--- src/rtl/ammrv_pipe_bridge.sv ---
// Avalon-MM pipeline bridge for the clk_2x domain: 2-entry command skid buffer, read credit cap,
// optional response register selected by `define AMMRV_PIPE_RSP_REG_EN.
module ammrv_pipe_bridge #(
  parameter int P_MAX_PENDING = 4,
  parameter int P_AW          = 32,
  localparam int PW           = $clog2(P_MAX_PENDING + 1)
) (
  input  logic            clk,
  input  logic            reset_n,
  input  logic [P_AW-1:0] s_address,
  input  logic [3:0]      s_byteenable,
  input  logic [31:0]     s_writedata,
  input  logic            s_read,
  input  logic            s_write,
  output logic            s_waitrequest,
  output logic [31:0]     s_readdata,
  output logic            s_readdatavalid,
  output logic [P_AW-1:0] m_address,
  output logic [3:0]      m_byteenable,
  output logic [31:0]     m_writedata,
  output logic            m_read,
  output logic            m_write,
  input  logic            m_waitrequest,
  input  logic [31:0]     m_readdata,
  input  logic            m_readdatavalid,
  output logic [1:0]      dbg_state,
  output logic [PW-1:0]   dbg_pend_cnt
);

  // Handshake: a command moves on any edge where (read|write) is high and waitrequest is low;
  // the requester holds the command stable until then. Responses carry no backpressure.
  typedef enum logic [1:0] {
    ST_EMPTY = 2'd0,
    ST_ONE   = 2'd1,
    ST_TWO   = 2'd2
  } state_t;

  typedef struct packed {
    logic [P_AW-1:0] addr;
    logic [3:0]      be;
    logic [31:0]     data;
    logic            rd;
  } cmd_t;

  state_t        state_q, state_d;
  cmd_t          main_q, main_d, skid_q, skid_d, s_cmd;
  logic [PW-1:0] pend_q, pend_d;
  logic          s_acc, m_acc, rd_acc, rsp_dec;

  // A simultaneous read+write request is treated as a read; the write is dropped.
  assign s_cmd   = '{addr: s_address, be: s_byteenable, data: s_writedata, rd: s_read};
  assign s_acc   = (s_read | s_write) & ~s_waitrequest;
  assign m_acc   = (m_read | m_write) & ~m_waitrequest;
  assign rd_acc  = m_read & ~m_waitrequest;
  assign rsp_dec = m_readdatavalid & (pend_q != '0);

  always_comb begin
    state_d = state_q;
    main_d  = main_q;
    skid_d  = skid_q;
    pend_d  = pend_q + PW'(rd_acc) - PW'(rsp_dec);
    case (state_q)
      ST_EMPTY: begin
        if (s_acc) begin
          main_d  = s_cmd;
          state_d = ST_ONE;
        end
      end
      ST_ONE: begin
        if (s_acc && m_acc) begin
          main_d = s_cmd;
        end else if (s_acc) begin
          skid_d  = s_cmd;
          state_d = ST_TWO;
        end else if (m_acc) begin
          state_d = ST_EMPTY;
        end
      end
      ST_TWO: begin
        if (m_acc) begin
          main_d  = skid_q;
          state_d = ST_ONE;
        end
      end
      default: state_d = ST_EMPTY;
    endcase
  end

  // m_read is computed from next-cycle credit so a read in main is never issued at the cap.
  always_ff @(posedge clk) begin
    if (!reset_n) begin
      state_q       <= ST_EMPTY;
      main_q        <= '0;
      skid_q        <= '0;
      pend_q        <= '0;
      m_read        <= 1'b0;
      m_write       <= 1'b0;
      s_waitrequest <= 1'b1;
    end else begin
      state_q       <= state_d;
      main_q        <= main_d;
      skid_q        <= skid_d;
      pend_q        <= pend_d;
      m_read        <= (state_d != ST_EMPTY) & main_d.rd & (pend_d != PW'(P_MAX_PENDING));
      m_write       <= (state_d != ST_EMPTY) & ~main_d.rd;
      s_waitrequest <= (state_d == ST_TWO);
    end
  end

  assign m_address    = main_q.addr;
  assign m_byteenable = main_q.be;
  assign m_writedata  = main_q.data;
  assign dbg_state    = state_q;
  assign dbg_pend_cnt = pend_q;

`ifdef AMMRV_PIPE_RSP_REG_EN
  always_ff @(posedge clk) begin
    if (!reset_n) begin
      s_readdatavalid <= 1'b0;
      s_readdata      <= '0;
    end else begin
      s_readdatavalid <= m_readdatavalid;
      s_readdata      <= m_readdata;
    end
  end
`else
  assign s_readdatavalid = m_readdatavalid;
  assign s_readdata      = m_readdata;
`endif

endmodule
--- config.mk ---
export PLATFORM = asap7
export DESIGN_NAME = ammrv_pipe_bridge
export DESIGN_NICKNAME = d
export VERILOG_FILES = /design/src/rtl/ammrv_pipe_bridge.sv
export SDC_FILE = /design/constraint.sdc
export NUM_CORES = 1
export LEC_CHECK = 0
export BUFFER_PORTS_ARGS = -buffer_cell BUFx2_ASAP7_75t_R
export CAP_MARGIN = 20
export CORE_MARGIN = 1
export CORE_UTILIZATION = 50
export CORNER = WC
export CTS_CLUSTER_SIZE = 14
export DETAILED_ROUTE_END_ITERATION = 8
export HOLD_SLACK_MARGIN = 15.0
export PLACE_DENSITY = 0.79
export SLEW_MARGIN = 0
export SYNTH_ARGS = -nofsm -noshare
export SYNTH_HDL_FRONTEND = slang
export SYNTH_SLANG_ARGS = --single-unit
--- constraint.sdc ---
# times in ps, capacitances in fF
create_clock -name clk -period 485 [get_ports clk]
set_input_delay 48.5 -clock clk [delete_from_list [all_inputs] [get_ports clk]]
set_output_delay 48.5 -clock clk [all_outputs]
set_load 1 [all_outputs]
[Word-level counts from Yosys, hierarchy flattened]
Cells that the tools add are included.
Cells by class
  add/sub/neg operators: 2
  equal/unequal tests: 7
  muxes and demuxes: 10
  bitwise operators: 13
  reduce and logical (&&, ||, !) cells: 7
Operators by type and width (count)
  $mux W69: 3
  $pmux W69 S3: 1
  $mux W2: 5
  $and A1 B1 Y1: 7
  $ne A2 B2 Y1 const B: 3
  $pmux W2 S3: 1
  $reduce_bool A3 Y1: 2
  $eq A2 B2 Y1 const B: 2
  $not A1 Y1: 4
  $reduce_and A4 Y1: 1
  $add A3 B1 Y3: 1
  $ne A3 B3 Y1 const B: 1
  $reduce_and A3 Y1: 1
  $sub A3 B1 Y3: 1
  $eq A2 B1 Y1 const B: 1
  $logic_not A2 Y1: 1
  $or A1 B1 Y1: 2
  $reduce_bool A2 Y1: 1
  $logic_and A1 B1 Y1: 1
Storage, ports and cells
  bits in registers: 146
  output and inout bits: 109
  word-level logic and storage cells: 52

[Logic depth before layout (Yosys ltp)]
Gate-level depths: netlist of the first run.
  depth in word-level cells: 9
  depth in mapped cells: 9

[Worst setup path before layout of the first run]
OpenSTA, ideal clock, no wires.
  path kind: reg-to-reg
  start: reg pend_q[1], in the netlist dbg_pend_cnt[1]
  end: reg m_read
  setup time: 28.2 ps
  arrival: 445.9 ps
  data required time: 456.8 ps
  path slack: 10.9 ps
  cell stages (with the launch flop): 10
  buffers on the path: 1
  clock period less this slack: 474.1 ps
  cell sequence: DFFHQNx1 AND3x1 OR3x1 BUFx2 AOI21x1 FAx1 XNOR2x2 XNOR2x2 NAND2x1 OA221x2
On the way
  word-level cells in the longest chain between the ends: 5
  elaborated cells between the ends (all ways): 6
  those cells by class: 2 x add/sub; 1 x eq/ne; 2 x bitwise; 1 x reduce/logical
RTL lines
  start, declared: RTL line 47  | logic [PW-1:0] pend_q, pend_d;
  start signal, assigned: RTL line 103  | pend_q <= pend_d;
  parallel branches: the longest is 2 deep, another holds $add A3 B1 Y3
  $sub A3 B1 Y3 *: RTL line 61  | pend_d = pend_q + PW'(rd_acc) - PW'(rsp_dec);
  $ne A3 B3 Y1 *: RTL line 104  | m_read <= (state_d != ST_EMPTY) & main_d.rd & (pend_d != PW'(P_MAX_PENDING));
  $and A1 B1 Y1 *: RTL line 104
  end signal, assigned: RTL line 104
  end, declared: RTL line 21  | output logic m_read,
Every way passes the cells marked *.
A chain may end at the register's enable or synchronous reset.

[Worst setup path after layout of the first run]
  start: reg m_read
  end: reg main_q (netlist bit m_writedata[31])
On the way
  word-level cells in the longest chain between the ends: 5
  elaborated cells between the ends (all ways): 6
  those cells by class: 2 x eq/ne; 2 x bitwise; 2 x reduce/logical
RTL lines
  $or A1 B1 Y1 *: RTL line 53  | assign m_acc = (m_read | m_write) & ~m_waitrequest;
  $and A1 B1 Y1 *: RTL line 53
  $logic_and A1 B1 Y1: RTL line 70  | if (s_acc && m_acc) begin
  $ne A2 B2 Y1 (no line)
  $reduce_and A4 Y1 (no line) *
  end signal, assigned: RTL line 101  | main_q <= main_d;
  end, declared: RTL line 46  | cmd_t main_q, main_d, skid_q, skid_d, s_cmd;
Mark *: on every way between the ends. The rest lies on a longest branch, timed or not.

==> results of run 1 <==
state kept, by name, indices dropped and copies added (netlist names):
name,flops
m_writedata,32
m_read,1
s_waitrequest,1
m_byteenable,4
dbg_state,2
dbg_pend_cnt,3
skid_q,69
main_q,1
m_write,1
m_address,32
worst paths after layout:
path	endpoint	cells past startpoint
setup reg to reg	m_writedata[31]	8
setup / recovery	m_writedata[31]	8
hold / removal	m_write	4
hold reg to reg	m_writedata[25]	2
area by class of cell:
cell class                 count  area, µm²  share of cell area
clock buffer                  20       4.45              0.0338
clock inverter                12       2.32              0.0176
inverter                     147       6.49              0.0493
multi-input combinational    381       42.3               0.321
sequential                   146       42.6               0.323
tap                          110       3.21              0.0244
timing repair buffer         403       30.3               0.230
what timing repair did:
action / CTS / global route
endpoints found under the hold margin: 142 / 18
setup buffers: 0 / 0
hold buffers: 201 / 25
critical path, stage by stage, from the launching register on:
cell,delay [ps]
DFFHQNx1,100
AOI21x1,51
AND3x1,60
BUFx6f,52
BUFx6f,59
AOI22x1,23
BUFx2,37
AOI21x1,15
BUFx2,34
stage by stage:
stage | power, µW | setup WS, ps | setup TNS, ps
floorplan | 491 | 10.9 | 0
CTS | 801 | 20.7 | 0
finish | 802 | 14.6 | 0
global route | 825 | -0.510 | -0.510
global placement | 487 | 35.4 | 0
detailed placement | 488 | 30.6 | 0
cells in the final DEF (no fill, tap or decap), types with 4 or more instances in the layout:
cell type and n:
AOI21x1 70, AOI22x1 69, BUFx10 17, BUFx2 386
BUFx3 4, BUFx6f 11, CKINVDCx5p33 4, DFFHQNx1 146
INVx1 145, NAND2x1 72, OA211x2 71, OA21x2 5
OR3x1 69
metal layers:
metal,vias to the layer above,routed length (µm)
M1,3171,-
M2,4113,820
M3,448,1010
M4,132,189
M5,14,91
M6,0,1
M7,-,0
logic make-up after synthesis:
family                   synth area share
AO/OA/AOI/OAI                       0.243
XOR/XNOR                          0.00417
adder cells (fa/ha/maj)           0.00177
buffers and inverters               0.263
flip-flops                          0.369
AND/OR/NAND/NOR                     0.119
power by group through the flow:
stage,clock network [µW],logic [µW],registers (µW)
global route,306,186,333
finish,293,177,332
detailed placement,0,147,341
global placement,0,146,341
floorplan,0,150,341
CTS,296,173,332
==> summary.txt, run 1 <==
Run status
  – Outcome: finished clean

Placement
  – Placed cell count: ~960
  – Placed Area: about 110 µm²
  – Port bufs: 150
  – GPL Wtd Cong: 0.524
  – Post-DP HPWL: between 1 and 1.5 mm

STA
  – Final setup violation count: 0
  – Max Slew Vio Count: 0
  – Max-slew headroom: 0.341
  – Min cycle time layout: roughly 470 ps
  – Final hold violations: 0
  – Slew @ Worst Pin: 211 ps
  – Fin crit share: 0.970
  – Fmax achieved: approximately 2.1 GHz
  – Clock Skews: roughly 8 ps
  – Hold slack: around 26 ps

Yosys
  – Primary FF master, synth: DFFHQNx1
  – #FFs+latches synth: ~150
  – Cells after Synth: approximately 900
  – Ys Warns: 1
  – Synth top area cells: DFFHQNx1 37%, BUFx2 9.0%, AOI22x1 8.7%, BUFx6f 8.0%, OA211x2 7.2%
  – Cell Area, Synth: between 100 and 150 µm²
  – Cell taking the most area after synthesis: DFFHQNx1
  – Post-synth cell types: 28
  – Seq/Total Area, Yosys: 0.369
  – Yosys top cell area share: 0.369
  – Commonest cells in the netlist: 146 x DFFHQNx1, 146 x INVx1, 143 x BUFx2, 72 x NAND2x1, 71 x OA211x2
  – Post-Syn Nets: between 1000 and 1500
  – Post-synthesis average cell area: roughly 0.13 µm²
  – FFs w/ async S/R, synth: 0

Layout
  – Nets: 1203
  – Antenna diode count: 0
  – Layout cell share with drive strength beyond 1: 0.471
  – Post-Layout Inst Area: between 100 and 150 µm²
  – Fill count: ~1000
  – Area grow syn2layout: 14.2%
  – Core Util, Final: 0.587
  – Post-route insts no fill: approximately 1200

Clock tree
  – Num CTS Buffers: 17
  – CTS tree: done
  – Post_cts resized: 0
  – Reg clk slew, reported paths: around 25 ps
  – Longest Clk Path Bufs: 2
  – H-tree Lvls: 4
  – Skew-Pair Late Insertion Delay: around 120 ps
  – Clock root buffer: BUFx4
  – # clock sinks: 146

Power
  – Sw Pwr: 224 µW
  – LEAKAGE: ~1.7 µW
  – Power Dens Cells: 6090 nW/µm²
  – Clock power frac: 0.366
  – Internal power: 576 µW
  – Comb pwr share: 0.221
  – Peak supply drop: roughly 2.3 mV
  – Sw Ratio: 0.279
  – Reg power frac: 0.414

Worst setup path
  – Startpoint Class: register
  – Arrival @ worst endpoint: 573 ps
  – WP data required: 588 ps
  – CP max FO: 24
  – Critical path class: register to register
  – Crit end category: register
  – Reg2Reg Setup Slack: about 15 ps
  – Worst reg2reg path startpoint: m_read
  – Crit path from: m_read

Routing
  – DRC Markers: 0
  – Number of DRC markers in iteration 0: ~220
  – DR vias: about 7900
  – DR pass1 iterations: 4
  – Vias per inst: ~6.5
  – Wire per inst: 1.73 µm
  – Wirelength, routed: between 2 and 2.5 mm
  – Post-DRT Antenna Nets: 0

Global route
  – First-pass GRT wire length: roughly 3.4 mm
  – M4 Resource Use GR: 0.0320
  – GRT overflow: 0
  – Vias in the first global route: approximately 7400
  – M2 Track Usage GR: 0.192
  – Gr usage total: 0.0855
  – Largest net degree at the start of global routing: 76
  – Gr busiest metal: M2
  – Routing usage on M3: 0.165

Min path
  – Worst min path class: input port to register
  – Hold_sp: s_read

Run
  – Number of max-cap violations: 0

Die
  – Row count: 55
  – Total die area: 295 µm²
  – Ports: ~220
  – Die Span Y: about 17 µm
  – Initial core utilization: 0.513
  – Die X: 17.2 µm
  – Core area: 225 µm²
(Power assumes the default switching activity.)
==> run 2: changes to the inputs <==
MAX_ROUTING_LAYER = M5   (was unset)
==> summary.txt, run 2 (synthesis gave the netlist of run 1 again) <==
Worst setup path
  – Critical path class: register to register
  – Slowest CP cell: DFFHQNx1
  – Crit path buf inv count: 3 (-1)
  – Crit-path cells: AOI21x1 -> OA21x2 -> BUFx3 -> AOI22x1 -> BUFx2 -> AOI21x1 -> BUFx2
  – Arrival @ worst endpoint: 561 ps (-12 ps)
  – Startpoint Class: register
  – WP data required: 585 ps (-2 ps)
  – CP max FO: 25 (+4.2%)
  – Delay-heaviest family, CP: compound AO/OA/AOI/OAI gates
  – Reg2Reg Setup Slack: 25 ps (+10 ps)
  – Crit end category: register
  – Largest stage delay, worst path: 100 ps (about the same)

Power
  – LEAKAGE: 1.71 µW (-0.59%)
  – Peak supply drop: 2.12 mV (-7.5%)
  – Power Dens Cells: 6150 nW/µm² (+1.0%)

Die
  – Die X: 17.2 µm (unchanged)
  – Core area: 225 µm² (unchanged)
  – Ports: 215 (unchanged)
  – Row count: 55 (unchanged)
  – Initial core utilization: 0.513 (unchanged)
  – Total die area: 295 µm² (unchanged)
  – Die Span Y: 17.2 µm (unchanged)

STA
  – Final hold violations: 0 (unchanged)
  – TNS Setup: 0 ps (unchanged)
  – Final WS setup: 25.0 ps (+10.4 ps)
  – Clock Skews: 8.80 ps (+0.618 ps)
  – Slew @ Worst Pin: 163 ps (-47.7 ps)
  – Hold slack: 18.9 ps (-7.46 ps)
  – Final setup violation count: 0 (unchanged)
  – Fin crit share: 0.949 (-0.0214)
  – Min cycle time layout: 460 ps (-10.4 ps)
  – Max Slew Vio Count: 0 (unchanged)
  – Max-slew headroom: 0.490 (+0.149)
  – Fmax achieved: 2.17 GHz (+2.3%)
  – RSZ-0062 raised after global routing: false

Routing
  – Post-DRT Antenna Nets: 0 (unchanged)
  – DR pass1 iterations: 4 (unchanged)
  – DRC Markers: 0 (unchanged)
  – Vias per inst: 6.45 (-0.19%)
  – Number of DRC markers in iteration 0: 132 (-41%)
  – Wirelength, routed: 2.08 mm (-1.5%)
  – DR vias: 7805 (-0.93%)
  – Wire per inst: 1.72 µm (-0.74%)

Clock tree
  – Longest Clk Path Bufs: 2 (unchanged)
  – # clock sinks: 146 (unchanged)
  – CTS tree: done
  – Setup bufs post-CTS: 0 (unchanged)
  – Num CTS Buffers: 17 (unchanged)
  – Clock root buffer: BUFx4
  – Skew-Pair Late Insertion Delay: 123 ps (about the same)
  – Reg clk slew, reported paths: 24 ps (about the same)
  – H-tree Lvls: 4 (unchanged)

Placement
  – GPL Wtd Cong: 0.565 (+7.8%)
  – Placed cell count: 958 (-0.31%)
  – Pre-CTS WS: 29.6 ps (-1.00 ps)
  – Post-DP HPWL: 1.24 mm (-2.1%)
  – Port bufs: 150 (unchanged)

Layout
  – Register area: 42.6 µm² (unchanged)
  – Post-route insts no fill: 1210 (-0.74%)
  – Area of the multi-input gates: 42.3 µm² (unchanged)
  – Nets: 1194 (-0.75%)
  – Max reg flops: 69 (unchanged)
  – Fill count: 1020 (+0.49%)
  – Commonest cells after routing, fill and taps aside: 382 x BUFx2, 146 x DFFHQNx1, 145 x INVx1
  – Most common cell after layout, fill and taps aside: BUFx2
  – Antenna diode count: 0 (unchanged)
  – Area grow syn2layout: 13.2%
  – Most flops, register: skid_q
  – Layout cell share with drive strength beyond 1: 0.466 (-0.00433)

Global route
  – Largest net degree at the start of global routing: 76 (unchanged)
  – GRT overflow: 0 (unchanged)
  – Vias in the first global route: 7388 (-0.61%)
  – First-pass GRT wire length: 3.41 mm (unchanged)
  – Gr usage total: 0.111 (+0.0253)

Min path
  – Worst min path class: input port to register

Run
  – Number of max-cap violations: 0 (unchanged)

Run status
  – Outcome: finished clean
-- run 2: final timing paths --
path / start / end / depth (start not counted)
max: m_read / m_address[19] / 7
min: s_byteenable[3] / m_byteenable[3] / 5
max reg2reg: m_read / m_address[19] / 7
min reg2reg: m_writedata[17] / m_writedata[17] / 2
-- run 2: layer usage --
layer	vias to the layer above	track usage	routed length (µm)
M6	0	-	0
M7	-	-	0
M4	135	0.0275	153
M2	4126	0.194	833
M5	0	0.0233	75
M1	3153	-	-
M3	391	0.171	1010
-- run 2: area by class of cell --
type,count,share of cell area
Sequential cell,146,0.326
Multi-Input combinational cell,381,0.324
Timing Repair Buffer,394,0.227
Inverter,147,0.0497
Clock buffer,22,0.0370
Tap cell,110,0.0246
Clock inverter,10,0.0108
-- run 2: tightest hold or removal path: stages --
cell	delay [ps]
BUFx2	23
BUFx2	27
BUFx2	30
AOI22x1	17
AOI21x1	16
-- run 2: timing repair --
action,in CTS,in global routing
setup endpoints to repair,0,5
resized for setup,0,2
hold endpoints to repair,142,17
hold buffers,200,20
-- run 2: where the power goes --
group | internal (µW) | leakage [µW] | total, µW | switching, µW
combinational | 91.4 | 1.21 | 175 | 82.1
clock | 175 | 0.118 | 296 | 121
sequential | 318 | 0.384 | 332 | 13.8
-- run 2: metrics by stage --
stage | power [µW] | instance area [µm²] | util
finish | 803 | 131 | 0.581
global route | 825 | 131 | 0.581
detailed placement | 487 | 108 | 0.482
floorplan | 491 | 115 | -
CTS | 802 | 129 | 0.574
global placement | 486 | 108 | 0.482
==> run 3: changes to the inputs <==
ABC_AREA = 1   (was unset)
CORE_UTILIZATION = 49   (was 50)
CTS_CLUSTER_SIZE = 30   (was 14)
==> summary.txt, run 3 <==
Global route
  – M4 Resource Use GR: 0.0328 (+0.00529)
  – Gr usage total: 0.120 (+0.00952)
  – M2 Track Usage GR: 0.201 (+0.00690)
  – Vias in the first global route: 7298 (-1.2%)
  – Largest net degree at the start of global routing: 74 (-2.6%)
  – Routing usage on M3: 0.190 (+0.0188)
  – Gr busiest metal: M2
  – GRT overflow: 0 (unchanged)
  – First-pass GRT wire length: 3.28 mm (-3.6%)

Yosys
  – FFs w/ async S/R, synth: 0 (unchanged)
  – Ys Warns: 1 (unchanged)
  – Commonest cells in the netlist: 150 x INVx1, 146 x DFFHQNx1, 144 x BUFx2, 138 x OA21x2, 75 x NAND2x1
  – Cells after Synth: 835 (-7.9%)
  – Primary FF master, synth: DFFHQNx1
  – Yosys top cell area share: 0.412 (+0.0428)
  – Post-synth cell types: 23 (-18%)
  – Most common cell in the netlist: INVx1
  – Post-synthesis average cell area: 0.124 µm² (-2.7%)
  – #FFs+latches synth: 146 (unchanged)
  – Cell Area, Synth: 103 µm² (-10%)
  – Synth top area cells: DFFHQNx1 41%, OA21x2 14%, BUFx2 10%, AOI22x1 9.6%, AOI21x1 8.4%
  – Post-Syn Nets: 942 (-7.1%)
  – Cell taking the most area after synthesis: DFFHQNx1
  – Seq/Total Area, Yosys: 0.412 (+0.0428)

Power
  – LEAKAGE: 1.63 µW (-4.3%)
  – Clock power frac: 0.354 (-0.015)
  – Sw Ratio: 0.271 (+0.00112)
  – Peak supply drop: 2.57 mV (+21%)
  – Power Dens Cells: 6130 nW/µm² (-0.33%)
  – Comb pwr share: 0.238 (+0.020)
  – Internal power: 580 µW (-0.78%)
  – Sw Pwr: 217 µW (-0.23%)
  – Reg power frac: 0.408 (-0.005)

STA
  – Clock Skews: 7.71 ps (-1.09 ps)
  – Max-slew headroom: 0.351 (-0.139)
  – TNS Setup: 0 ps (unchanged)
  – Fmax achieved: 2.15 GHz (-1.3%)
  – Fin crit share: 0.961 (+0.0124)
  – Slew @ Worst Pin: 208 ps (+44.6 ps)
  – Max Slew Vio Count: 0 (unchanged)
  – Final hold violations: 0 (unchanged)
  – Final setup violation count: 0 (unchanged)
  – RSZ-0062 raised after global routing: false
  – Min cycle time layout: 466 ps (+6.00 ps)
  – Final WS setup: 19.0 ps (-6.00 ps)

Layout
  – Antenna diode count: 0 (unchanged)
  – Area grow syn2layout: 26.0%
  – Most common cell after layout, fill and taps aside: BUFx2
  – Nets: 1201 (+0.59%)
  – Max reg flops: 69 (unchanged)
  – Most flops, register: skid_q
  – Layout cell share with drive strength beyond 1: 0.519 (+0.0526)
  – Commonest cells after routing, fill and taps aside: 375 x BUFx2, 147 x INVx1, 146 x DFFHQNx1
  – Fill count: 1000 (-2.0%)

Clock tree
  – Num CTS Buffers: 17 (unchanged)
  – CTS tree: done
  – Setup bufs post-CTS: 0 (unchanged)
  – Reg clk slew, reported paths: 23 ps (about the same)
  – Longest Clk Path Bufs: 2 (unchanged)
  – # clock sinks: 146 (unchanged)
  – H-tree Lvls: 4 (unchanged)
  – Clock root buffer: BUFx4
  – Skew-Pair Late Insertion Delay: 121 ps (-2 ps)

Min path
  – Worst min path class: input port to register

Worst setup path
  – Crit end category: register
  – CP max FO: 17 (-32%)
  – Critical path class: register to register
  – Startpoint Class: register
  – WP data required: 586 ps (about the same)
  – Arrival @ worst endpoint: 567 ps (+6 ps)

Routing
  – Wirelength, routed: 2.09 mm (+0.53%)
  – DR vias: 7629 (-2.3%)
  – Vias per inst: 6.29 (-2.4%)
  – Post-DRT Antenna Nets: 0 (unchanged)
  – Wire per inst: 1.72 µm (+0.36%)
  – M2 wire length: 800 µm (-4.0%)
  – DR pass1 iterations: 3 (-1)
  – Routed wl M4: 192 µm (+25%)
  – Number of DRC markers in iteration 0: 129 (-2.3%)
  – M3 wire length: 1.01 mm (-0.59%)
  – DRC Markers: 0 (unchanged)

Placement
  – Port bufs: 150 (unchanged)
  – Pre-CTS WS: 24.5 ps (-5.12 ps)
  – GPL Wtd Cong: 0.561 (-0.78%)
  – Post-DP HPWL: 1.27 mm (+2.3%)

Die
  – Ports: 215 (unchanged)
  – Die X: 16.5 µm (-3.9%)
  – Row count: 53 (-3.6%)
  – Initial core utilization: 0.499 (-0.0146)
  – Core area: 207 µm² (-7.8%)
  – Die Span Y: 16.5 µm (-3.9%)
  – Total die area: 273 µm² (-7.6%)

Run status
  – Outcome: finished clean

Run
  – Number of max-cap violations: 0 (unchanged)
-- run 3: cell count changes in the layout (fill, tap and decap cells not counted), moves of 3 or more --
cell     delta
BUFx6f      -4
OAI21x1     +3
OA211x2    -71
NAND3x1     +4
INVx3       +5
NOR2x1      +5
BUFx2       -7
OA21x2    +133
NAND2x1     +3
AOI21x1     +4
BUFx3       +4
BUFx5       +4
OR3x1      -69
AO21x1      -3
-- run 3: cells by family after synthesis --
family,synth area share
adders and majority gates,0.00198
DFF,0.412
buffers and inverters,0.174
xor gates and xnor gates,0.00310
AOI/OAI and AO/OA,0.324
and+or+nand+nor,0.0845
-- run 3: through the flow --
step | hold WS, ps | instances | total power (µW) | util | instance area, µm²
2_1_floorplan | 60.3 | 835 | 470 | - | 103
3_3_place_gp | 91.0 | 958 | 497 | 0.523 | 108
3_5_place_dp | 91.2 | 958 | 498 | 0.523 | 108
4_1_cts | -22.8 | 1188 | 799 | 0.620 | 128
5_1_grt | 16.3 | 1212 | 821 | 0.628 | 130
6_report | 19.0 | 1212 | 798 | 0.628 | 130
-- run 3: layout make-up --
| type | instances | area [µm²] | share of cell area |
|---|---|---|---|
| Clock inverter | 9 | 0.773 | 0.00594 |
| Sequential cell | 146 | 42.6 | 0.327 |
| Tap cell | 106 | 3.09 | 0.0238 |
| Multi-Input combinational cell | 385 | 42.8 | 0.329 |
| Inverter | 152 | 6.81 | 0.0523 |
| Clock buffer | 22 | 4.77 | 0.0366 |
| Timing Repair Buffer | 392 | 29.3 | 0.226 |
-- run 3: worst max-delay path: stages (launching register included) --
cell and delay (ps):
DFFHQNx1 99, AND2x2 48, OAI21x1 33, NAND2x1 36, INVx4 49, BUFx3 60
AOI22x1 22, BUFx2 42, AOI21x1 16, BUFx2 35
-- run 3: path summary, 6_finish.rpt --
| check | start | end | slack (ps) | cells past startpoint |
|---|---|---|---|---|
| worst min register to register | skid_q[40] | m_address[3] | 93 | 3 |
| worst max register to register | m_read | m_address[16] | 19 | 9 |
| worst min-delay path | reset_n | m_address[8] | 19 | 3 |
| worst max-delay path | m_read | m_address[16] | 19 | 9 |
-- run 3: what timing repair did --
| action | CTS | global route |
|---|---|---|
| endpoints found under the setup margin | 0 | 0 |
| gates resized for setup | 0 | 0 |
| hold endpoints to repair | 143 | 33 |
| hold buffers | 199 | 24 |
-- run 3: power groups by stage --
stage | Sequential, µW | Combinational (µW) | Clock (µW)
2_1_floorplan | 335 | 135 | 0
6_report | 326 | 190 | 282
5_1_grt | 327 | 200 | 295
3_3_place_gp | 335 | 162 | 0
3_5_place_dp | 335 | 163 | 0
4_1_cts | 326 | 187 | 286
-- run 3: routing by layer --
layer / share of wire / up-vias
M1: - / 3089
M2: 0.38 / 3993
M3: 0.48 / 399
M4: 0.092 / 148
M5: 0.042 / 0
M6: 0 / 0
M7: 0 / -
